This run uses the ASAP7 PDK with modified .lib files. The gates' delay, capacitance and power values were changed, so the results differ from those of the original ASAP7. The other PDK files (.lef, .gds, wire RC) are unchanged.

`config.mk`:
```
export PLATFORM = asap7
export DESIGN_NAME = fetch_unit
export DESIGN_NICKNAME = d
export VERILOG_FILES = /design/src/rtl/riscv_pkg.sv /design/src/rtl/fetch_fifo.sv /design/src/rtl/fetch_unit.sv
export SDC_FILE = /design/constraint.sdc
export NUM_CORES = 1
export LEC_CHECK = 0
export BUFFER_PORTS_ARGS = -buffer_cell BUFx2_ASAP7_75t_R
export CAP_MARGIN = 20
export CORE_MARGIN = 1.2
export CORE_UTILIZATION = 64
export CORNER = WC
export CTS_CLUSTER_SIZE = 25
export DETAILED_ROUTE_END_ITERATION = 10
export GPL_ROUTABILITY_DRIVEN = 0
export MAX_ROUTING_LAYER = M5
export PLACE_DENSITY = 0.88
export SLEW_MARGIN = 40
export SYNTH_ARGS = -nofsm -noshare
export SYNTH_HDL_FRONTEND = slang
export SYNTH_HIERARCHICAL = 1
export SYNTH_MINIMUM_KEEP_SIZE = 0
export SYNTH_SLANG_ARGS = --single-unit
export WC_NLDM_LIB_FILES = /design/modified/asap7sc7p5t_AO_RVT_SS_nldm_211120.lib /design/modified/asap7sc7p5t_INVBUF_RVT_SS_nldm_220122.lib /design/modified/asap7sc7p5t_OA_RVT_SS_nldm_211120.lib /design/modified/asap7sc7p5t_SIMPLE_RVT_SS_nldm_211120.lib /design/modified/asap7sc7p5t_SEQ_RVT_SS_nldm_220123.lib
```
`constraint.sdc`:
```
# times in ps, capacitances in fF
create_clock -name clk -period 1940 [get_ports clk]
set_input_delay 97 -clock clk [delete_from_list [all_inputs] [get_ports clk]]
set_output_delay 97 -clock clk [all_outputs]
set_load 2 [all_outputs]
```
`src/rtl/riscv_pkg.sv`:
```
// Shared RV32I fetch definitions: legal base opcodes, fetch FSM states and the
// instruction width.
package riscv_pkg;

  localparam int INST_W = 32;

  typedef enum logic [6:0] {
    OP_LOAD   = 7'd3,
    OP_IMM    = 7'd19,
    OP_AUIPC  = 7'd23,
    OP_STORE  = 7'd35,
    OP_REG    = 7'd51,
    OP_LUI    = 7'd55,
    OP_BRANCH = 7'd99,
    OP_JALR   = 7'd103,
    OP_JAL    = 7'd111
  } opcode_t;

  typedef enum logic [1:0] {
    IDLE = 2'd0,
    RUN  = 2'd1,
    HALT = 2'd2
  } fetch_state_t;

  function automatic logic is_legal_opcode(input logic [6:0] op);
    logic legal;
    legal = 1'b0;
    case (op)
      OP_LOAD, OP_IMM, OP_AUIPC, OP_STORE, OP_REG,
      OP_LUI, OP_BRANCH, OP_JALR, OP_JAL: legal = 1'b1;
      default: legal = 1'b0;
    endcase
    return legal;
  endfunction

endpackage

```
`src/rtl/fetch_fifo.sv`:
```
// Small synchronous FIFO with a flush that empties it in one cycle. Head data is
// read straight from storage, so it is registered and stable until popped.
module fetch_fifo #(
  parameter int W     = 32,
  parameter int DEPTH = 2,
  localparam int AW   = $clog2(DEPTH),
  localparam int CW   = $clog2(DEPTH + 1)
) (
  input  logic          clk,
  input  logic          rst_n,
  input  logic          flush,
  input  logic          push,
  input  logic [W-1:0]  din,
  input  logic          pop,
  output logic [W-1:0]  dout,
  output logic          empty,
  output logic          full,
  output logic [CW-1:0] count
);

  logic [W-1:0]  mem [DEPTH];
  logic [AW-1:0] wr_ptr;
  logic [AW-1:0] rd_ptr;
  logic          do_push;
  logic          do_pop;

  assign empty   = (count == '0);
  assign full    = (count == CW'(DEPTH));
  assign dout    = mem[rd_ptr];
  assign do_pop  = pop && !empty;
  // A push into a full FIFO is fine when the head leaves in the same cycle.
  assign do_push = push && (!full || do_pop);

  always_ff @(posedge clk or negedge rst_n) begin
    if (!rst_n) begin
      wr_ptr <= '0;
      rd_ptr <= '0;
      count  <= '0;
      for (int i = 0; i < DEPTH; i++) mem[i] <= '0;
    end else if (flush) begin
      wr_ptr <= '0;
      rd_ptr <= '0;
      count  <= '0;
    end else begin
      if (do_push) begin
        mem[wr_ptr] <= din;
        wr_ptr      <= wr_ptr + 1'b1;
      end
      if (do_pop) rd_ptr <= rd_ptr + 1'b1;
      count <= count + CW'(do_push) - CW'(do_pop);
    end
  end

endmodule

```
`src/rtl/fetch_unit.sv`:
```
// Instruction fetch: PC, credit-limited in-order imem reads, a registered
// instruction buffer toward decode, and opcode screening that halts on illegal words.
module fetch_unit
  import riscv_pkg::*;
#(
  parameter int              XLEN       = 32,
  parameter logic [XLEN-1:0] RESET_PC   = '0,
  parameter int              FIFO_DEPTH = 2
) (
  input  logic              clk,
  input  logic              rst_n,
  output logic              imemReqValid,
  input  logic              imemReqReady,
  output logic [XLEN-1:0]   imemAddr,
  input  logic              imemRespValid,
  input  logic [INST_W-1:0] imemRespData,
  input  logic              redirect,
  input  logic [XLEN-1:0]   redirectPC,
  output logic              instValid,
  input  logic              instReady,
  output logic [INST_W-1:0] inst,
  output logic [XLEN-1:0]   instPC,
  output logic [6:0]        opCode,
  output logic              illegalInst,
  output logic              misaligned,
  output fetch_state_t      fsmState
);

  // Handshakes (imem request and decode output): a transfer happens on a clock
  // edge where valid && ready; valid never depends on ready, and the offered
  // payload stays put while valid is high and ready is low.

  localparam int CW  = $clog2(FIFO_DEPTH + 1);
  localparam int CRW = CW + 1;

  fetch_state_t      state, state_nxt;
  logic [XLEN-1:0]   pc;
  logic [CW-1:0]     outstanding, drop_cnt, occupancy, pcq_count;
  logic [CRW-1:0]    credit_used;
  logic [INST_W-1:0] head_inst;
  logic [XLEN-1:0]   head_pc, req_pc;
  logic              ibuf_empty, ibuf_full, pcq_empty, pcq_full;
  logic              redir, accept, resp_drop, resp_keep, push, pop, head_legal, mis_q;

  assign redir       = redirect && (state != IDLE);
  assign credit_used = {1'b0, outstanding} + {1'b0, occupancy};
  assign imemReqValid = (state == RUN) && !redir && (credit_used < CRW'(FIFO_DEPTH));
  assign accept      = imemReqValid && imemReqReady;
  assign resp_drop   = imemRespValid && (drop_cnt != '0);
  assign resp_keep   = imemRespValid && (drop_cnt == '0);
  assign head_legal  = is_legal_opcode(head_inst[6:0]);
  assign instValid   = (state == RUN) && !ibuf_empty && head_legal;
  assign pop         = instValid && instReady && !redir;
  assign push        = resp_keep && !redir;

  assign imemAddr    = pc;
  assign inst        = head_inst;
  assign instPC      = head_pc;
  assign opCode      = head_inst[6:0];
  assign illegalInst = (state == HALT);
  assign misaligned  = mis_q;
  assign fsmState    = state;

  // PCs of accepted reads, consumed in order as their words come back.
  fetch_fifo #(.W(XLEN), .DEPTH(FIFO_DEPTH)) u_pcq (
    .clk(clk), .rst_n(rst_n), .flush(redir),
    .push(accept), .din(pc), .pop(push),
    .dout(req_pc), .empty(pcq_empty), .full(pcq_full), .count(pcq_count)
  );

  fetch_fifo #(.W(INST_W + XLEN), .DEPTH(FIFO_DEPTH)) u_ibuf (
    .clk(clk), .rst_n(rst_n), .flush(redir),
    .push(push), .din({imemRespData, req_pc}), .pop(pop),
    .dout({head_inst, head_pc}), .empty(ibuf_empty), .full(ibuf_full), .count(occupancy)
  );

  always_comb begin
    state_nxt = state;
    case (state)
      IDLE:    state_nxt = RUN;
      RUN:     if (!redir && !ibuf_empty && !head_legal) state_nxt = HALT;
      HALT:    if (redir) state_nxt = RUN;
      default: state_nxt = IDLE;
    endcase
  end

  always_ff @(posedge clk or negedge rst_n) begin
    if (!rst_n) begin
      state       <= IDLE;
      pc          <= RESET_PC;
      outstanding <= '0;
      drop_cnt    <= '0;
      mis_q       <= 1'b0;
    end else begin
      state <= state_nxt;
      mis_q <= redir && (redirectPC[1:0] != 2'b00);
      if (redir) begin
        // Everything still in flight after this cycle belongs to the old path.
        pc          <= {redirectPC[XLEN-1:2], 2'b00};
        outstanding <= outstanding - CW'(imemRespValid);
        drop_cnt    <= outstanding - CW'(imemRespValid);
      end else begin
        if (accept) pc <= pc + XLEN'(4);
        outstanding <= outstanding + CW'(accept) - CW'(imemRespValid);
        drop_cnt    <= drop_cnt - CW'(resp_drop);
      end
    end
  end

  a_no_overflow: assert property (@(posedge clk) disable iff (!rst_n)
    !(push && ibuf_full && !pop));
  a_outstanding: assert property (@(posedge clk) disable iff (!rst_n)
    outstanding <= CW'(FIFO_DEPTH));
  a_drop_cnt: assert property (@(posedge clk) disable iff (!rst_n)
    drop_cnt <= outstanding);
  a_pcq_sync: assert property (@(posedge clk) disable iff (!rst_n)
    !(accept && pcq_full) && (!push || !pcq_empty) && (pcq_count == outstanding - drop_cnt));

endmodule

```
`asap7_excerpts/config.mk`:
```
# From asap7/config.mk (excerpt)
# The design's config.mk overrides what is set with ?=.
export DONT_USE_CELLS          = *x1p*_ASAP7* *xp*_ASAP7*
export DONT_USE_CELLS          += SDF* ICG*
export IO_PLACER_H             ?= M4
export IO_PLACER_V             ?= M5
export MIN_ROUTING_LAYER       ?= M2
export MIN_CLK_ROUTING_LAYER   ?= M4
export MAX_ROUTING_LAYER       ?= M7
```
`asap7_excerpts/tech.lef`:
```
# From asap7/lef/asap7_tech_1x_201209.lef (excerpt)
LAYER M2
  TYPE ROUTING ;
  DIRECTION HORIZONTAL ;
  WIDTH 0.018 ;
  PITCH 0.045 0.036 ;
END M2
LAYER M3
  TYPE ROUTING ;
  DIRECTION VERTICAL ;
  PITCH 0.036 ;
  WIDTH 0.018 ;
END M3
LAYER M4
  TYPE ROUTING ;
  DIRECTION HORIZONTAL ;
  PITCH 0.048 ;
  WIDTH 0.024 ;
END M4
LAYER M5
  TYPE ROUTING ;
  DIRECTION VERTICAL ;
  PITCH 0.048 ;
  WIDTH 0.024 ;
END M5
LAYER M6
  TYPE ROUTING ;
  DIRECTION HORIZONTAL ;
  PITCH 0.064 ;
  WIDTH 0.032 ;
END M6
LAYER M7
  TYPE ROUTING ;
  DIRECTION VERTICAL ;
  PITCH 0.064 ;
  WIDTH 0.032 ;
  TYPE ROUTING ;
  DIRECTION VERTICAL ;
END M7
# From asap7/lef/asap7sc7p5t_28_R_1x_220121a.lef (excerpt)
SITE asap7sc7p5t
  CLASS CORE ;
  SIZE 0.054 BY 0.270 ;
END asap7sc7p5t
```
`asap7_excerpts/setRC.tcl`:
```
# From asap7/setRC.tcl (excerpt)
# kohm/um and fF/um, for estimates until the routed wires are extracted.
set_layer_rc -layer M2 -resistance 4.62311E-02 -capacitance 1.84542E-01
set_layer_rc -layer M3 -resistance 3.63251E-02 -capacitance 1.53955E-01
set_layer_rc -layer M4 -resistance 2.03083E-02 -capacitance 1.89434E-01
set_layer_rc -layer M5 -resistance 1.93005E-02 -capacitance 1.71593E-01
set_layer_rc -layer M6 -resistance 1.18619E-02 -capacitance 1.76146E-01
set_layer_rc -layer M7 -resistance 1.25311E-02 -capacitance 1.47030E-01
set_wire_rc -signal -resistance 3.23151E-02 -capacitance 1.73323E-01
set_wire_rc -clock -resistance 5.13971E-02 -capacitance 1.44549E-01
```
`asap7_excerpts/modified/cells.lib`:
```
/* Modified .lib (not the original ASAP7 values) */
/* Excerpt of the modified library that the flow read. It holds, for a selection of cell families,
   the type with the most instances after synthesis of the first run. Some cells of the worst setup
   path after synthesis of the first run are included. Some of that path's arcs have their delay
   table, with only the index points near the path's slews and loads. Where several tables fit an
   arc's edges, the slowest sets its delay; tables that set no delay on this path are left out.
   Further tables are examples, with their first few index points only. Units and nominal
   conditions, the same in each file, are given once. Everything else is left out. */
/* /design/modified/asap7sc7p5t_AO_RVT_SS_nldm_211120.lib (modified) */
library (asap7sc7p5t_AO_RVT_SS_nldm_211120) {
  delay_model : table_lookup;
  capacitive_load_unit (1,ff);
  leakage_power_unit : "1pW";
  time_unit : "1ps";
  voltage_unit : "1V";
  nom_voltage : 0.63;
  lu_table_template (delay_template_7x7_x1) {
    variable_1 : input_net_transition;
    variable_2 : total_output_net_capacitance;
  }
  power_lut_template (power_template_7x7_x1) {
    variable_1 : input_transition_time;
    variable_2 : total_output_net_capacitance;
  }
  cell (AO21x1_ASAP7_75t_R) {
    area : 0.08748;
    leakage_power () {
      value : 1946.6;
    }
    pin (Y) {
      direction : output;
      function : "(A1 * A2) + (B)";
      max_capacitance : 46.08;
      timing () {
        related_pin : "A1";
        timing_sense : positive_unate;
        timing_type : combinational;
        cell_rise (delay_template_7x7_x1) {
          index_1 ("5, 10");
          index_2 ("0.72, 1.44");
          values ( \
            "21.5868, 26.1803", \
            "22.6914, 27.2877" \
          );
        }
      }
      internal_power () {
        related_pin : "B";
        when : "(!A1 * !A2)";
        rise_power (power_template_7x7_x1) {
          index_1 ("5, 10");
          index_2 ("0.72, 1.44");
          values ( \
            "0.111466, 0.115123", \
            "0.108237, 0.112035" \
          );
        }
      }
    }
    pin (A1) {
      direction : input;
      capacitance : 0.674003;
    }
    pin (A2) {
      direction : input;
      capacitance : 0.69201;
    }
    pin (B) {
      direction : input;
      capacitance : 0.693175;
    }
  }
}
/* /design/modified/asap7sc7p5t_INVBUF_RVT_SS_nldm_220122.lib (modified) */
library (asap7sc7p5t_INVBUF_RVT_SS_nldm_211120) {
  lu_table_template (delay_template_7x7_x1) {
    variable_1 : input_net_transition;
    variable_2 : total_output_net_capacitance;
  }
  cell (BUFx2_ASAP7_75t_R) {
    area : 0.0729;
    leakage_power () {
      value : 1471;
    }
    pin (Y) {
      direction : output;
      function : "A";
      max_capacitance : 92.16;
      timing () {
        related_pin : "A";
        timing_sense : positive_unate;
        timing_type : combinational;
        cell_fall (delay_template_7x7_x1) {
          index_1 ("10, 20, 40");
          index_2 ("1.44, 2.88, 5.76, 11.52, 23.04, 46.08");
          values ( \
            "26.9948, 31.2564, 38.5344, 51.8527, 77.7009, 129.132", \
            "30.3217, 34.5984, 41.8666, 55.2085, 81.0835, 132.512", \
            "36.7901, 41.0739, 48.3132, 61.5166, 87.3312, 138.725" \
          );
        }
      }
    }
    pin (A) {
      direction : input;
      capacitance : 0.521695;
    }
  }
  cell (INVx1_ASAP7_75t_R) {
    area : 0.04374;
    leakage_power () {
      value : 862.733;
    }
    pin (Y) {
      direction : output;
      function : "!A";
      max_capacitance : 46.08;
      timing () {
        related_pin : "A";
        timing_sense : negative_unate;
        timing_type : combinational;
        cell_fall (delay_template_7x7_x1) {
          index_1 ("40, 80");
          index_2 ("1.44, 2.88");
          values ( \
            "20.9448, 28.4125", \
            "28.7069, 39.1847" \
          );
        }
      }
    }
    pin (A) {
      direction : input;
      capacitance : 0.839211;
    }
  }
}
/* /design/modified/asap7sc7p5t_OA_RVT_SS_nldm_211120.lib (modified) */
library (asap7sc7p5t_OA_RVT_SS_nldm_211120) {
  lu_table_template (delay_template_7x7_x1) {
    variable_1 : input_net_transition;
    variable_2 : total_output_net_capacitance;
  }
  power_lut_template (power_template_7x7_x1) {
    variable_1 : input_transition_time;
    variable_2 : total_output_net_capacitance;
  }
  cell (OA21x2_ASAP7_75t_R) {
    area : 0.10206;
    leakage_power () {
      value : 1697.06;
    }
    pin (Y) {
      direction : output;
      function : "(A1 * B) + (A2 * B)";
      max_capacitance : 92.16;
      timing () {
        related_pin : "B";
        timing_sense : positive_unate;
        timing_type : combinational;
        when : "(A1 * !A2)";
        cell_fall (delay_template_7x7_x1) {
          index_1 ("20, 40");
          index_2 ("1.44, 2.88");
          values ( \
            "22.7853, 26.1536", \
            "27.9887, 31.3889" \
          );
        }
      }
      internal_power () {
        related_pin : "B";
        when : "(!A1 * A2)";
        rise_power (power_template_7x7_x1) {
          index_1 ("5, 10");
          index_2 ("1.44, 2.88");
          values ( \
            "0.203728, 0.212677", \
            "0.200877, 0.209512" \
          );
        }
      }
    }
    pin (A1) {
      direction : input;
      capacitance : 0.620736;
    }
    pin (A2) {
      direction : input;
      capacitance : 0.656938;
    }
    pin (B) {
      direction : input;
      capacitance : 0.643246;
    }
  }
}
/* /design/modified/asap7sc7p5t_SIMPLE_RVT_SS_nldm_211120.lib (modified) */
library (asap7sc7p5t_SIMPLE_RVT_SS_nldm_211120) {
  lu_table_template (delay_template_7x7_x1) {
    variable_1 : input_net_transition;
    variable_2 : total_output_net_capacitance;
  }
  cell (AND3x1_ASAP7_75t_R) {
    area : 0.08748;
    leakage_power () {
      value : 1145.93;
    }
    pin (Y) {
      direction : output;
      function : "(A * B * C)";
      max_capacitance : 46.08;
    }
    pin (A) {
      direction : input;
      capacitance : 0.548668;
    }
    pin (B) {
      direction : input;
      capacitance : 0.511133;
    }
    pin (C) {
      direction : input;
      capacitance : 0.510343;
    }
  }
  cell (AND4x1_ASAP7_75t_R) {
    area : 0.10206;
    pin (Y) {
      direction : output;
      function : "(A * B * C * D)";
      max_capacitance : 46.08;
      timing () {
        related_pin : "D";
        timing_sense : positive_unate;
        timing_type : combinational;
        cell_rise (delay_template_7x7_x1) {
          index_1 ("20, 40, 80");
          index_2 ("1.44, 2.88, 5.76");
          values ( \
            "45.534, 54.9802, 71.8091", \
            "48.3965, 57.8142, 74.6454", \
            "53.2295, 62.8209, 79.7456" \
          );
        }
      }
    }
    pin (A) {
      direction : input;
      capacitance : 0.553061;
    }
    pin (B) {
      direction : input;
      capacitance : 0.510941;
    }
    pin (C) {
      direction : input;
      capacitance : 0.507309;
    }
    pin (D) {
      direction : input;
      capacitance : 0.526481;
    }
  }
  cell (NAND2x1_ASAP7_75t_R) {
    area : 0.08748;
    leakage_power () {
      value : 591.542;
    }
    pin (Y) {
      direction : output;
      function : "(!A) + (!B)";
      max_capacitance : 46.08;
      timing () {
        related_pin : "A";
        timing_sense : negative_unate;
        timing_type : combinational;
        cell_rise (delay_template_7x7_x1) {
          index_1 ("40, 80, 160");
          index_2 ("0.72, 1.44");
          values ( \
            "25.154, 30.2649", \
            "33.9629, 40.9385", \
            "46.1379, 55.7083" \
          );
        }
      }
    }
    pin (A) {
      direction : input;
      capacitance : 1.3966;
    }
    pin (B) {
      direction : input;
      capacitance : 1.39591;
    }
  }
  cell (NOR2x1_ASAP7_75t_R) {
    area : 0.08748;
    leakage_power () {
      value : 1027.92;
    }
    pin (Y) {
      direction : output;
      function : "(!A * !B)";
      max_capacitance : 46.08;
      timing () {
        related_pin : "A";
        timing_sense : negative_unate;
        timing_type : combinational;
        cell_rise (delay_template_7x7_x1) {
          index_1 ("5, 10, 20");
          index_2 ("0.72, 1.44");
          values ( \
            "10.598, 14.132", \
            "11.8384, 15.3987", \
            "13.9857, 17.5726" \
          );
        }
      }
    }
    pin (A) {
      direction : input;
      capacitance : 0.940205;
    }
    pin (B) {
      direction : input;
      capacitance : 0.955654;
    }
  }
  cell (OR3x1_ASAP7_75t_R) {
    area : 0.08748;
    leakage_power () {
      value : 1369.98;
    }
    pin (Y) {
      direction : output;
      function : "(A) + (B) + (C)";
      max_capacitance : 46.08;
      timing () {
        related_pin : "C";
        timing_sense : positive_unate;
        timing_type : combinational;
        cell_rise (delay_template_7x7_x1) {
          index_1 ("20, 40, 80");
          index_2 ("0.72, 1.44, 2.88");
          values ( \
            "31.5266, 37.5622, 49.1416", \
            "39.0311, 45.1029, 56.7187", \
            "49.3165, 55.4434, 67.0772" \
          );
        }
      }
    }
    pin (A) {
      direction : input;
      capacitance : 0.680982;
    }
    pin (B) {
      direction : input;
      capacitance : 0.63352;
    }
    pin (C) {
      direction : input;
      capacitance : 0.634166;
    }
  }
  cell (TIEHIx1_ASAP7_75t_R) {
    area : 0.04374;
    leakage_power () {
      value : 1.13981;
    }
    pin (H) {
      direction : output;
      function : "1";
    }
  }
  cell (XOR2x2_ASAP7_75t_R) {
    area : 0.16038;
    leakage_power () {
      value : 2040.75;
    }
    pin (Y) {
      direction : output;
      function : "(A * !B) + (!A * B)";
      max_capacitance : 92.16;
      timing () {
        related_pin : "A";
        timing_sense : positive_unate;
        timing_type : combinational;
        when : "!B";
        cell_rise (delay_template_7x7_x1) {
          index_1 ("5, 10");
          index_2 ("1.44, 2.88, 5.76");
          values ( \
            "39.1999, 46.4454, 58.9293", \
            "40.9284, 48.1584, 60.6335" \
          );
        }
      }
    }
    pin (A) {
      direction : input;
      capacitance : 1.04212;
    }
    pin (B) {
      direction : input;
      capacitance : 1.10842;
    }
  }
}
/* /design/modified/asap7sc7p5t_SEQ_RVT_SS_nldm_220123.lib (modified) */
library (asap7sc7p5t_SEQ_RVT_SS_nldm_220123) {
  lu_table_template (delay_template_7x7) {
    variable_1 : input_net_transition;
    variable_2 : total_output_net_capacitance;
  }
  power_lut_template (passive_power_template_7x1) {
    variable_1 : input_transition_time;
  }
  cell (DFFASRHQNx1_ASAP7_75t_R) {
    area : 0.37908;
    leakage_power () {
      value : 3804.17;
    }
    pin (QN) {
      direction : output;
      function : "IQN";
      max_capacitance : 46.08;
      timing () {
        related_pin : "CLK";
        timing_sense : non_unate;
        timing_type : rising_edge;
        cell_fall (delay_template_7x7) {
          index_1 ("5, 10");
          index_2 ("0.72, 1.44");
          values ( \
            "57.0452, 63.6859", \
            "58.346, 65.0016" \
          );
        }
      }
    }
    pin (CLK) {
      direction : input;
      capacitance : 0.4904;
      internal_power () {
        when : "(!D * !RESETN * !SETN * !QN)";
        rise_power (passive_power_template_7x1) {
          index_1 ("5, 10");
          values ( \
            "0.254722, 0.252835" \
          );
        }
      }
    }
    pin (D) {
      direction : input;
      capacitance : 0.596426;
    }
    pin (RESETN) {
      direction : input;
      capacitance : 0.795548;
    }
    pin (SETN) {
      direction : input;
      capacitance : 1.15984;
    }
    ff (IQN,IQNN) {
      clear : "!SETN";
      clocked_on : "CLK";
      next_state : "!D";
      preset : "!RESETN";
    }
  }
}
```
(results with the modified .lib)
Word level (Yosys, flattened, before mapping)
Index checks and enable logic that the tools add are counted.
{ "word_totals": {"reg_bits": 239, "latch_bits": 0, "mem_bits_rw": 0, "mem_bits_ro": 0, "inputBits": 70, "word_cells": 130, "n_memories": 0} }
{ "classes": {"addsub": 14, "n_mul": 0, "div": 0, "order_cmp": 7, "eq_ne": 15, "shifts": 0, "mux": 30, "bitwise": 5, "reduce_logical": 44} }
{ "op_table": {"columns": ["op", "count"], "rows": [
  ["64-bit two-way mux", 4],
  ["32-bit two-way mux", 6],
  ["128-bit bitwise mux", 1],
  ["64-bit bitwise mux", 1],
  ["64-bit demux with 1-bit select", 1],
  ["32-bit by 3-bit adder with 32-bit output, second input constant", 1],
  ["32-bit demux with 1-bit select", 1],
  ["7-bit by 6-bit equality test with 1-bit output, second input constant", 3],
  ["7-bit equality test, second input constant", 3],
  ["1-bit logical AND", 20],
  ["2-bit nonzero test", 8],
  ["7-bit by 5-bit equality test with 1-bit output, second input constant", 2],
  ["2-bit two-way mux", 6],
  ["2-bit by 1-bit subtractor with 2-bit output", 5],
  ["1-bit two-way mux", 9],
  ["9-bit OR reduction", 1],
  ["2-bit greater-or-equal comparator, second input constant", 4],
  ["2-bit zero test", 4],
  ["1-bit NOT with 2-bit output", 4],
  ["7-bit by 2-bit equality test with 1-bit output, second input constant", 1],
  ["2-bit by 1-bit adder with 2-bit output", 3],
  ["2-bit equality test, second input constant", 3],
  ["1-bit zero test", 6],
  ["2-bit case mux with 3 select lines", 1],
  ["other kinds (9)", 17]
]} }

Longest topological paths before layout
Gate-level depths: netlist of the first run.
{ "depth": {"word_depth": 16, "depth_mapped": 16, "mapped_depth_nobuf": 11} }

Modules after synthesis
Netlist of the first run, hierarchy kept.
{ "by_module_without_submodules": {"columns": ["module", "instances", "cells_per_inst", "area_per_inst_um2", "seq_area_each_um2"], "rows": [
  ["fetch_fifo at u_ibuf", 1, 668, 97.846, 50.039],
  ["fetch_fifo at u_pcq", 1, 379, 51.584, 25.777],
  ["fetch_unit", 1, 301, 37.748, 14.026]
]} }

Worst setup path before layout of the first run
OpenSTA, ideal clock, no wires.
{ "synth_path": {"path_kind": "register to register", "startpoint": "reg u_ibuf.rd_ptr", "endpoint": "reg u_ibuf/mem[10] in the netlist's numbering", "t_arrival_ps": 678.5, "path_slack_ps": 1253.6, "stages_incl_launch_ff": 16, "path_buffers": 5, "period_less_slack_ps": 686.4, "cell_sequence": "DFFASRHQNx1 -> BUFx2 -> BUFx2 -> BUFx2 -> NAND2x1 -> OA21x2 -> OR3x1 -> AND5x1 -> AND4x1 -> AND3x1 -> INVx1 -> AND3x1 -> BUFx3 -> BUFx3 -> OR3x1 -> OA21x2"} }
{ "synth_via": {"elab_chain_len": 14, "word_cells_on_any_way": 22} }
{ "synth_lines": {"columns": ["element", "line_no", "text"], "rows": [
  ["start: declaration", "fetch_fifo.sv:23", "logic [AW-1:0] rd_ptr;"],
  ["start signal: assignment", "fetch_fifo.sv:49", "if (do_pop) rd_ptr <= rd_ptr + 1'b1;"],
  ["1-bit NOT with 2-bit output (implied by the code) (*)", "fetch_fifo.sv:29", "assign dout = mem[rd_ptr];"],
  ["64-bit two-way mux (implied by the code) (*) (3 in series)", "fetch_fifo.sv:29", null],
  ["net inst[6]", "fetch_unit.sv:21", "output logic [INST_W-1:0] inst,"],
  ["7-bit by 2-bit equality test with 1-bit output, or another cell as far along", "riscv_pkg.sv:28", "case (op)"],
  ["9-bit OR reduction (*)", "riscv_pkg.sv:28", null],
  ["1-bit two-way mux (*)", "riscv_pkg.sv:28", null],
  ["1-bit logical AND (*)", "fetch_unit.sv:52", "assign instValid = (state == RUN) && !ibuf_empty && head_legal;"],
  ["net instValid", "fetch_unit.sv:19", "output logic instValid,"],
  ["1-bit logical AND (*) (2 in series)", "fetch_unit.sv:53", "assign pop = instValid && instReady && !redir;"],
  ["net pop", "fetch_unit.sv:43", "logic redir, accept, resp_drop, resp_keep, push, pop, head_legal, mis_q;"],
  ["1-bit logical AND (*)", "fetch_fifo.sv:30", "assign do_pop = pop && !empty;"],
  ["1-bit logical OR (*)", "fetch_fifo.sv:32", "assign do_push = push && (!full || do_pop);"],
  ["1-bit logical AND (*)", "fetch_fifo.sv:32", null],
  ["2-bit AND reduction (no source line) (*)", null, null],
  ["end signal: indexed assignment", "fetch_fifo.sv:46", "mem[wr_ptr] <= din;"],
  ["end: declaration", "fetch_fifo.sv:21", "logic [W-1:0] mem [DEPTH];"]
]} }
Mark *: on every way through the listed nets, which the timed path passes. The rest lies on a longest branch. The select of a mux whose other input is x is not followed.
A chain may end at the register's enable or synchronous reset.

Worst setup path after layout of the first run
{ "layout_path": {"startpoint": "reg u_ibuf.rd_ptr", "endpoint": "reg u_ibuf/mem[79] in the netlist's numbering"} }
{ "layout_via": {"elab_chain_len": 14, "word_cells_on_any_way": 22} }
{ "layout_lines": {"columns": ["element", "line_no"], "rows": [
  ["1-bit NOT with 2-bit output (implied by the code) (*)", "fetch_fifo.sv:29"],
  ["64-bit two-way mux (implied by the code) (*) (3 in series)", "fetch_fifo.sv:29"],
  ["7-bit by 2-bit equality test with 1-bit output, or another cell as far along", "riscv_pkg.sv:28"],
  ["9-bit OR reduction (*)", "riscv_pkg.sv:28"],
  ["1-bit two-way mux (*)", "riscv_pkg.sv:28"],
  ["1-bit logical AND (*)", "fetch_unit.sv:52"],
  ["1-bit logical AND (*) (2 in series)", "fetch_unit.sv:53"],
  ["net pop", "fetch_unit.sv:43"],
  ["1-bit logical AND (*)", "fetch_fifo.sv:30"],
  ["1-bit logical OR (*)", "fetch_fifo.sv:32"],
  ["1-bit logical AND (*)", "fetch_fifo.sv:32"],
  ["2-bit AND reduction (no source line) (*)", null]
]} }
Marked as above.

The excerpt's cells in the synthesized netlist of the first run
{ "synth_cells_by_type": {"columns": ["cell_type", "count", "total_area_um2"], "rows": [
  ["DFFASRHQNx1", 237, 89.842],
  ["OA21x2", 199, 20.310],
  ["INVx1", 185, 8.092],
  ["AO21x1", 133, 11.635],
  ["OR3x1", 120, 10.498],
  ["NAND2x1", 106, 9.273],
  ["BUFx2", 77, 5.613],
  ["AND3x1", 40, 3.499],
  ["AND4x1", 12, 1.225],
  ["NOR2x1", 11, 0.962],
  ["XOR2x2", 4, 0.642],
  ["TIEHIx1", 3, 0.131],
  ["other types (28)", 221, 25.457],
  ["total", 1348, 187.178]
]} }

Slew, load and delay along the worst setup path after synthesis of the first run
OpenSTA, ideal clock, no wires.
{ "synth_launch": {"path_kind": "register to register", "launch_clk_at_ps": 0.0} }
{ "synth_path_arcs": {"columns": ["cell_type", "arc", "edges", "input_slew_ps", "load_fF", "arc_delay_ps", "out_arrival_ps"], "rows": [
  ["DFFASRHQNx1", "CLK to QN", "rise to fall", 0.0, 0.52, 53.9, 53.9],
  ["BUFx2", "A to Y", "fall to fall", 23.0, 2.09, 33.2, 87.1],
  ["BUFx2", "A to Y", "fall to fall", 16.7, 5.22, 39.4, 126.5],
  ["BUFx2", "A to Y", "fall to fall", 30.3, 13.48, 62.8, 189.3],
  ["NAND2x1", "A to Y", "fall to rise", 67.0, 0.64, 30.4, 219.8],
  ["OA21x2", "B to Y", "rise to rise", 31.6, 5.25, 39.2, 258.9],
  ["OR3x1", "C to Y", "rise to rise", 34.0, 0.43, 34.4, 293.3],
  ["AND5x1", "C to Y", "rise to rise", 15.0, 2.08, 58.2, 351.5],
  ["AND4x1", "D to Y", "rise to rise", 37.9, 2.51, 55.1, 406.6],
  ["AND3x1", "C to Y", "rise to rise", 41.1, 4.31, 57.6, 464.1],
  ["INVx1", "A to Y", "rise to fall", 59.5, 2.38, 30.6, 494.7],
  ["AND3x1", "C to Y", "fall to fall", 33.2, 1.55, 31.4, 526.1],
  ["BUFx3", "A to Y", "fall to fall", 17.8, 6.17, 35.9, 562.0],
  ["BUFx3", "A to Y", "fall to fall", 25.5, 6.34, 38.7, 600.7],
  ["OR3x1", "B to Y", "fall to fall", 26.1, 0.64, 56.5, 657.2],
  ["OA21x2", "B to Y", "fall to fall", 22.0, 0.59, 21.3, 678.5]
]} }
{ "synth_path_end": {"t_arrival_ps": 678.5, "required_ps": 1932.1, "path_slack_ps": 1253.6} }

(results with the modified .lib)
==> results of run 1 <==
-- area by class of cell --
class / instances / area [µm²]
clock buffers: 45 / 6.56
well taps: 124 / 3.62
repair buffers: 285 / 27.6
fillers: 1206 / 58.8
clock inverters: 3 / 0.175
tie cells: 243 / 10.6
inverters: 191 / 8.51
flip-flops and latches: 237 / 89.8
multi-input cells: 803 / 79.0
-- layer usage --
metal / global-route usage (%) / wire length, µm
M2: 30.9 / 1350
M3: 25.8 / 2090
M4: 2.08 / 594
M5: 2.69 / 145
M6: - / 0
M7: - / 0
-- final timing paths --
kind | cells past startpoint | endpoint | start
setup reg to reg | 17 | u_ibuf/mem[79] | u_ibuf/rd_ptr
setup / recovery | 17 | u_ibuf/mem[79] | u_ibuf/rd_ptr
hold reg to reg | 2 | u_pcq/mem[23] | u_pcq/mem[23]
min in group asynchronous | 3 | u_ibuf/mem[97] | rst_n
max in group asynchronous | 6 | u_pcq/mem[13] | rst_n
hold / removal | 3 | fsmState[1] | redirect
-- per-stage QoR --
step | hold slack [ps] | total power, µW
after CTS | 0.632 | 635
final | 8.07 | 645
after global placement | 79.5 | 512
after floorplan | 74.8 | 464
after global routing | -0.294 | 662
after detailed placement | 79.4 | 522
-- layout by cell type (no fill, tap or decap), types with 5 or more instances in the layout --
cell type,count
OR3x1,120
OR2x2,8
AND3x1,40
BUFx16f,13
DFFASRHQNx1,237
AO32x1,12
AOI21x1,66
OA211x2,9
BUFx2,232
INVx1,183
NOR3x1,5
OA21x2,199
NAND2x1,106
TIEHIx1,237
BUFx3,11
AO21x1,133
OAI21x1,6
TIELOx1,6
AO221x1,9
OR4x1,15
AO22x1,5
NOR2x1,11
BUFx8,27
AND4x1,12
AND2x2,19
BUFx4f,10
INVx2,8
BUFx6f,20
-- worst min-delay path: stages --
cell	delay, ps
BUFx2	23
INVx1	17
OA21x2	20
-- flip-flops by register name, summed over array words and instances, names as in the netlist, 2 cells and up --
signal	count
imemAddr	30
u_pcq/count	2
fsmState	2
u_ibuf/count	2
u_pcq/mem	64
u_ibuf/mem	128
drop_cnt	2
outstanding	2
-- report_power, final --
part           switching (µW)  leakage (µW)  internal, µW  total, µW
Clock                    42.6        0.0947          70.8        114
Combinational             123          1.46           163        288
Sequential               42.6         0.496           200        243
-- repair_timing --
action,CTS,global route
hold buffers,39,7
gates resized for setup,0,0
hold endpoints to repair,57,7
==> metrics.cfg, run 1 <==
[global_routing]
grt_usage_pct = 16.4
grt_pass1_wl_um = 6440
grt_pass1_vias = 12800
grt_max_degree = 80
overflow = 0

[detailed_routing]
drt-initial-drc-count = 501
ant_nets = 0
dr.pass1.iters = 4
viasPerCell = 7.47
drc = 0
vias = 14400
route.final.wire_length_um = 4180
wl_per_cell_um = 2.16

[finish]
final_nets = 1860
area_growth_pct = 20.8
n_antenna_cell = 0
final_area_um2 = 226
drive_above_1_share_pct = 32.7
fin_cells = 1931
post-route-util_pct = 79.3

[timing]
rsz0062_at_grt = no
finClkSkew_ps = 10.6
finalSetupViolCount = 0
drv_slew = 0
finalCriticalPeriod_ps = 847
worst_pin_slew_ps = 194
timing.final.ws_setup_ps = 1093
relSlewSlack_pct = 39.4
fmax_ghz = 1.18
final_hold_viol_count = 0
fin_crit_sh_pct = 43.7
setup-tns-final_ps = 0

[logic_synthesis]
netlist_area_um2 = 187
syn_inst = 1346
synth.avg_cell_area_um2 = 0.139
yosys_warnings = 34

[placed_design]
dpl-instance-area_um2 = 211
io_buffer_count = 176
dp_slack_ps = 1004
post-place-cells = 1817
dp_hpwl_um = 2860

[setup_path]
slowest_delay_ps = 94
crit_slowest_cell = BUFx3
start_kind = flop
arrival_ps = 967
critPathBufInv = 8
r2r_setup_slack_ps = 1093
end_kind = flop
path_class = reg -> reg
cp_cell_sequence = BUFx6f > BUFx3 > NAND2x1 > OA21x2 > INVx1 > OR3x1 > AND5x1 > AND4x1 > AND3x1 > OA31x2 > BUFx10 > BUFx10 > BUFx5 > BUFx16f > BUFx16f > AOI21x1 > AO21x1
cp_data_required_time_ps = 2060
path_delay_family = buffers and inverters
cp_max_fo = 32

[floorplan]
die-height_um = 19.5
dieArea_um2 = 380
start_util_pct = 65.7
ios = 179
fp.dieW_um = 19.5
coreArea_um2 = 285
fp-row-count = 62

[job]
cap_violations = 0

[power]
ir_drop_mv = 1.31
cellPowerDensity_mw_per_mm2 = 2850
p_leak_uw = 2.05

[clocking]
clk_latency_ps = 132
h-tree-depth = 1
clk_pin_slew_ps = 22
cts_buffers = 29
cts.sinks = 237
cts_setup_buffers = 0
tritoncts = done
cts_max_path_buffers = 3
cts_root_buffer = BUFx4

[run_status]
status = finished clean

[hold_path]
hold_class = in -> reg

(Power assumes the default switching activity.)
==> run 2: changes to the inputs <==
--- a/config.mk
+++ b/config.mk
@@ -8,13 +8,13 @@
 export BUFFER_PORTS_ARGS = -buffer_cell BUFx2_ASAP7_75t_R
 export CAP_MARGIN = 20
 export CORE_MARGIN = 1.2
-export CORE_UTILIZATION = 64
+export CORE_UTILIZATION = 59
 export CORNER = WC
 export CTS_CLUSTER_SIZE = 25
 export DETAILED_ROUTE_END_ITERATION = 10
 export GPL_ROUTABILITY_DRIVEN = 0
 export MAX_ROUTING_LAYER = M5
-export PLACE_DENSITY = 0.88
+export PLACE_DENSITY = 0.82
 export SLEW_MARGIN = 40
 export SYNTH_ARGS = -nofsm -noshare
 export SYNTH_HDL_FRONTEND = slang
==> constraint.sdc (replaced) <==
# times in ps, capacitances in fF
create_clock -name clk -period 780 [get_ports clk]
set_input_delay 39 -clock clk [delete_from_list [all_inputs] [get_ports clk]]
set_output_delay 39 -clock clk [all_outputs]
set_load 2 [all_outputs]
(results with the modified .lib)
==> run 2 against run 1 <==
Sequential cell count is the same; clock skew increased by 2.9 ps; power increased to 2.5 times the previous value; global-route usage decreased by 0.44 points; design area grew 3.6%; first-iteration DRC count decreased by 23%; via count rose by 3.3%; maximum frequency grew 16%; critical path depth decreased by 2; highest routed layer unchanged.
==> metrics.cfg, run 2 (synthesized netlist as in run 1, its figures left out) <==
[floorplan]
coreArea_um2 = 311  ; +9.2%
ios = 179  ; unchanged
fp-row-count = 65  ; +4.8%
dieArea_um2 = 408  ; +7.4%
die-height_um = 20.2  ; +3.6%
fp.dieW_um = 20.2  ; +3.6%
start_util_pct = 60.2  ; -5.5 points

[timing]
finalSetupViolCount = 0  ; unchanged
setup-tns-final_ps = 0  ; unchanged
drv_slew = 0  ; unchanged
finClkSkew_ps = 13.5  ; +2.94 ps
final_hold_viol_count = 0  ; unchanged
fin_crit_sh_pct = 93.9  ; +50 points
worst_pin_slew_ps = 188  ; -5.75 ps
finalCriticalPeriod_ps = 733  ; -114 ps
rsz0062_at_grt = no
fmax_ghz = 1.36  ; +16%
relSlewSlack_pct = 41.2  ; +1.8 points

[setup_path]
arrival_ps = 856  ; -111 ps
cp_max_fo = 13  ; -59%
start_kind = flop
rr_startpoint = u_ibuf/rd_ptr
cp_data_required_time_ps = 903  ; -1157 ps
reg2regPathDepth = 15  ; -2
path_class = reg -> reg
r2r_setup_slack_ps = 47  ; -1046 ps
setup.worst_path.start = u_ibuf/rd_ptr
end_kind = flop
reg2reg_to = u_ibuf/mem[62]

[clocking]
clk_latency_ps = 138  ; +6 ps
cts_setup_buffers = 0  ; unchanged
h-tree-depth = 1  ; unchanged
cts_max_path_buffers = 3  ; unchanged
cts.sinks = 237  ; unchanged
tritoncts = done
cts_root_buffer = BUFx4
clk_pin_slew_ps = 24  ; +2 ps
cts_buffers = 29  ; unchanged

[finish]
ff_latch_area_um2 = 89.8  ; unchanged
final_common_cell = BUFx2
layout_common_cells = BUFx2, DFFASRHQNx1, TIEHIx1
largest-register = u_ibuf/mem
fillerInstances = 1484  ; +23%
multi_input_area_um2 = 79.0  ; unchanged
largest_register_ff_count = 128  ; unchanged
area_growth_pct = 25.2
final_nets = 1995  ; +7.3%
n_antenna_cell = 0  ; unchanged
drive_above_1_share_pct = 37.5  ; +4.8 points

[global_routing]
overflow = 0  ; unchanged
grt_pass1_wl_um = 6690  ; +3.8%
grt_usage_pct = 15.9  ; -0.44 points
grt_pass1_vias = 13400  ; +5.1%
grt_max_degree = 104  ; +30%

[power]
power.total_uw = 1640  ; +150%
cellPowerDensity_mw_per_mm2 = 6990  ; +150%
ir_drop_mv = 2.01  ; +54%
p_leak_uw = 2.08  ; +1.6%

[job]
cap_violations = 0  ; unchanged

[detailed_routing]
wl_per_cell_um = 2.06  ; -4.8%
route.final.wire_length_um = 4270  ; +2.4%
dr.pass1.iters = 4  ; unchanged
vias = 14900  ; +3.3%
viasPerCell = 7.17  ; -4.0%
drc = 0  ; unchanged
ant_nets = 0  ; unchanged
drt-initial-drc-count = 386  ; -23%

[hold_path]
hold_class = in -> reg
hp-start = redirectPC[25]
worstHoldEndpoint = imemAddr[25]
min_path_cells = 5  ; +2

[run_status]
status = finished clean

[placed_design]
dp_hpwl_um = 2790  ; -2.4%
io_buffer_count = 176  ; unchanged

==> run 2: cell count changes in the layout (fill, tap and decap cells not counted) <==
cell and delta:
BUFx4 -1, BUFx24 +3, BUFx4f +1, BUFx12 -3, BUFx5 -1, BUFx12f -2, INVx2 +1, BUFx2 +157
BUFx16f -8, BUFx6f -4, INVx3 -1, BUFx10 -1, BUFx3 -1
==> run 2: power by group <==
part	leakage, µW	switching (µW)	total [µW]	internal, µW
logic	1.49	314	748	433
clock network	0.0962	106	285	180
registers	0.496	105	604	498
total	2.08	524	1640	1110
==> run 2: critical path, cell delays in order (launching register included) <==
cell and delay, ps:
DFFASRHQNx1 97, BUFx6f 44, BUFx6f 30, NAND2x1 18, OA21x2 36, OR3x1 36, AND5x1 65, AND4x1 47
AND3x1 57, INVx1 36, AND3x1 37, BUFx2 50, BUFx6f 42, BUFx6f 35, OR3x1 58, OA21x2 23
==> run 2: how the worst max path moves through the flow <==
stage,depth (start not counted),end
after global placement,11,u_ibuf/mem[62]
after floorplan,15,u_ibuf/mem[10]
after detailed placement,11,u_ibuf/mem[59]
after global routing,15,u_ibuf/mem[62]
after CTS,11,u_ibuf/mem[1]
final,15,u_ibuf/mem[62]
==> run 2: timing repair <==
action,4_1_cts,5_1_grt
hold buffers,185,10
resized for setup,0,0
endpoints found under the hold margin,231,9
==> run 2: metal layers <==
metal | global-route usage (%) | vias up | routed length, µm
M5 | 2.37 | 0 | 124
M1 | - | 5431 | -
M4 | 2.42 | 131 | 588
M3 | 25.1 | 1276 | 2110
M6 | - | 0 | 0
M7 | - | - | 0
M2 | 29.8 | 8058 | 1450
==> run 2: through the flow <==
step                      area (µm²)  setup slack (ps)  utilization (%)  std cells  hold slack, ps
final                            234              47.3             75.3       2077            8.01
after CTS                        230              73.7             73.9       2051          0.0968
after floorplan                  197              93.6                -       1585            18.9
after global placement           207              96.2             66.6       1804            74.0
after global routing             234              22.1             75.3       2077           0.188
after detailed placement         209              82.8             67.3       1813            53.8
==> run 2: layout make-up <==
cell class	count	share of cell area [%]
clock inverter	3	0.0747
inverter	191	3.63
tap	130	1.62
timing repair buffer	420	15.1
multi-input combinational	803	33.8
tie	243	4.54
sequential	237	38.4
clock buffer	50	2.91
==> run 3: changes to the inputs <==
--- a/config.mk
+++ b/config.mk
@@ -8,13 +8,14 @@
 export BUFFER_PORTS_ARGS = -buffer_cell BUFx2_ASAP7_75t_R
 export CAP_MARGIN = 20
 export CORE_MARGIN = 1.2
-export CORE_UTILIZATION = 59
+export CORE_UTILIZATION = 60
 export CORNER = WC
+export CTS_BUF_LIST = BUFx8_ASAP7_75t_R
 export CTS_CLUSTER_SIZE = 25
 export DETAILED_ROUTE_END_ITERATION = 10
 export GPL_ROUTABILITY_DRIVEN = 0
 export MAX_ROUTING_LAYER = M5
-export PLACE_DENSITY = 0.82
+export PLACE_DENSITY = 0.83
 export SLEW_MARGIN = 40
 export SYNTH_ARGS = -nofsm -noshare
 export SYNTH_HDL_FRONTEND = slang
(results with the modified .lib)
==> run 3 against run 2 <==
Largest power group unchanged; combinational power decreased by 4.3%; utilization increased by 0.38 points; first-iteration DRC count increased by 0.78%; maximum frequency decreased by 0.27%; non-clock buffer count decreased by 69.
==> metrics.cfg, run 3 (synthesized netlist as in run 1, its figures left out) <==
[placed_design]
dpl-instance-area_um2 = 209  ; about the same
post-place-cells = 1814  ; +0.055%
io_buffer_count = 176  ; unchanged
dp_hpwl_um = 2740  ; -1.9%
dp_slack_ps = 86.6  ; +3.79 ps

[finish]
n_antenna_cell = 0  ; unchanged
final_nets = 1927  ; -3.4%
drive_above_1_share_pct = 34.7  ; -2.8 points
layout_common_cells = BUFx2, DFFASRHQNx1, TIEHIx1
largest_register_ff_count = 128  ; unchanged
largest-register = u_ibuf/mem
final_area_um2 = 230  ; -1.7%
final_common_cell = BUFx2
fin_cells = 2006  ; -3.4%
area_growth_pct = 23.1

[setup_path]
arrival_ps = 836  ; -20 ps
path_class = reg -> reg
start_kind = flop
end_kind = flop
reg2regPathDepth = 16  ; +1
cp_data_required_time_ps = 881  ; -22 ps
cp_max_fo = 19  ; +6

[timing]
setup-tns-final_ps = 0  ; unchanged
finalSetupViolCount = 0  ; unchanged
rsz0062_at_grt = no
finClkSkew_ps = 10.2  ; -3.37 ps
relSlewSlack_pct = 40.8  ; -0.41 points
final_hold_viol_count = 0  ; unchanged
drv_slew = 0  ; unchanged
finalCriticalPeriod_ps = 735  ; +1.96 ps
fmax_ghz = 1.36  ; -0.27%
timing.final.ws_setup_ps = 45.3  ; -1.96 ps
fin_crit_sh_pct = 94.2  ; +0.25 points
worst_pin_slew_ps = 189  ; +1.30 ps

[detailed_routing]
dr.pass1.iters = 4  ; unchanged
viasPerCell = 7.29  ; +1.6%
wl_per_cell_um = 2.08  ; +1.0%
route.final.wire_length_um = 4170  ; -2.4%
drc = 0  ; unchanged
ant_nets = 0  ; unchanged
drt-initial-drc-count = 389  ; +0.78%
vias = 14600  ; -1.8%

[clocking]
hold_buffers = 116  ; -37%
cts_buffers = 30  ; +3.4%
clk_latency_ps = 112  ; -26 ps
tritoncts = done
clk_pin_slew_ps = 23  ; about the same
cts.sinks = 237  ; unchanged
cts_root_buffer = BUFx8
cts_max_path_buffers = 3  ; unchanged
h-tree-depth = 1  ; unchanged
cts_setup_buffers = 0  ; unchanged

[power]
ir_drop_mv = 2.38  ; +19%
cellPowerDensity_mw_per_mm2 = 7040  ; +0.73%
p_leak_uw = 2.06  ; -1.1%
power.total_uw = 1620  ; -0.93%

[floorplan]
ios = 179  ; unchanged
start_util_pct = 61.5  ; +1.3 points
fp-row-count = 64  ; -1.5%
die-height_um = 20.1  ; -0.74%
coreArea_um2 = 304  ; -2.1%
fp.dieW_um = 20.1  ; -0.74%
dieArea_um2 = 402  ; -1.5%

[run_status]
status = finished clean

[global_routing]
grt_usage_pct = 15.8  ; -0.15 points
grt_pass1_vias = 13200  ; -1.7%
overflow = 0  ; unchanged
grt_max_degree = 82  ; -21%
grt_pass1_wl_um = 6550  ; -2.0%

[hold_path]
min_path_cells = 4  ; -1
hold_class = in -> reg

[job]
cap_violations = 0  ; unchanged

[run 3: final cells by class]
cell class | count | area [µm²]
Sequential cell | 237 | 89.8
Multi-Input combinational cell | 803 | 79.0
Fill cell | 1464 | 74.0
Timing Repair Buffer | 351 | 31.1
Tie cell | 243 | 10.6
Inverter | 191 | 8.50
Clock buffer | 38 | 6.65
Tap cell | 128 | 3.73
Clock inverter | 15 | 0.773
[run 3: power by group]
group | internal, µW | switching [µW] | leakage, µW
clock | 193 | 110 | 0.108
combinational | 408 | 306 | 1.46
sequential | 498 | 104 | 0.496
[run 3: per-stage QoR]
step / hold slack [ps] / util (%)
5_1_grt: 0.137 / 75.7
2_1_floorplan: 18.9 / -
3_5_place_dp: 74.1 / 68.7
6_report: 4.59 / 75.7
3_3_place_gp: 73.5 / 68.1
4_1_cts: 1.37 / 74.0
[run 3: final timing paths]
check	from	to	slack, ps
max in group asynchronous	rst_n	u_ibuf/mem[111]	562
min in group asynchronous	rst_n	u_pcq/count[1]	12
worst min-delay path	redirectPC[16]	imemAddr[16]	5
worst min register to register	u_ibuf/mem[4]	u_ibuf/mem[4]	80
worst max register to register	u_ibuf/rd_ptr	u_ibuf/mem[2]	45
worst max-delay path	u_ibuf/rd_ptr	u_ibuf/mem[2]	45
[run 3: routing by layer]
layer | vias to the layer above | GRT usage (%) | wire, µm
M1 | 5294 | - | -
M2 | 7857 | 28.9 | 1380
M3 | 1334 | 25.1 | 2060
M4 | 136 | 2.42 | 586
M5 | 0 | 2.65 | 137
M6 | 0 | - | 0
M7 | - | - | 0
[run 3: critical path, cell delays in order, from the launching register on]
cell	delay [ps]
DFFASRHQNx1	83
BUFx4f	44
BUFx4f	37
NAND2x1	18
OA21x2	30
INVx1	14
OAI21x1	12
AND5x1	66
AND4x1	48
AND3x1	58
INVx1	36
AND3x1	40
BUFx3	51
BUFx12	54
BUFx6f	37
OR3x1	62
OA21x2	24
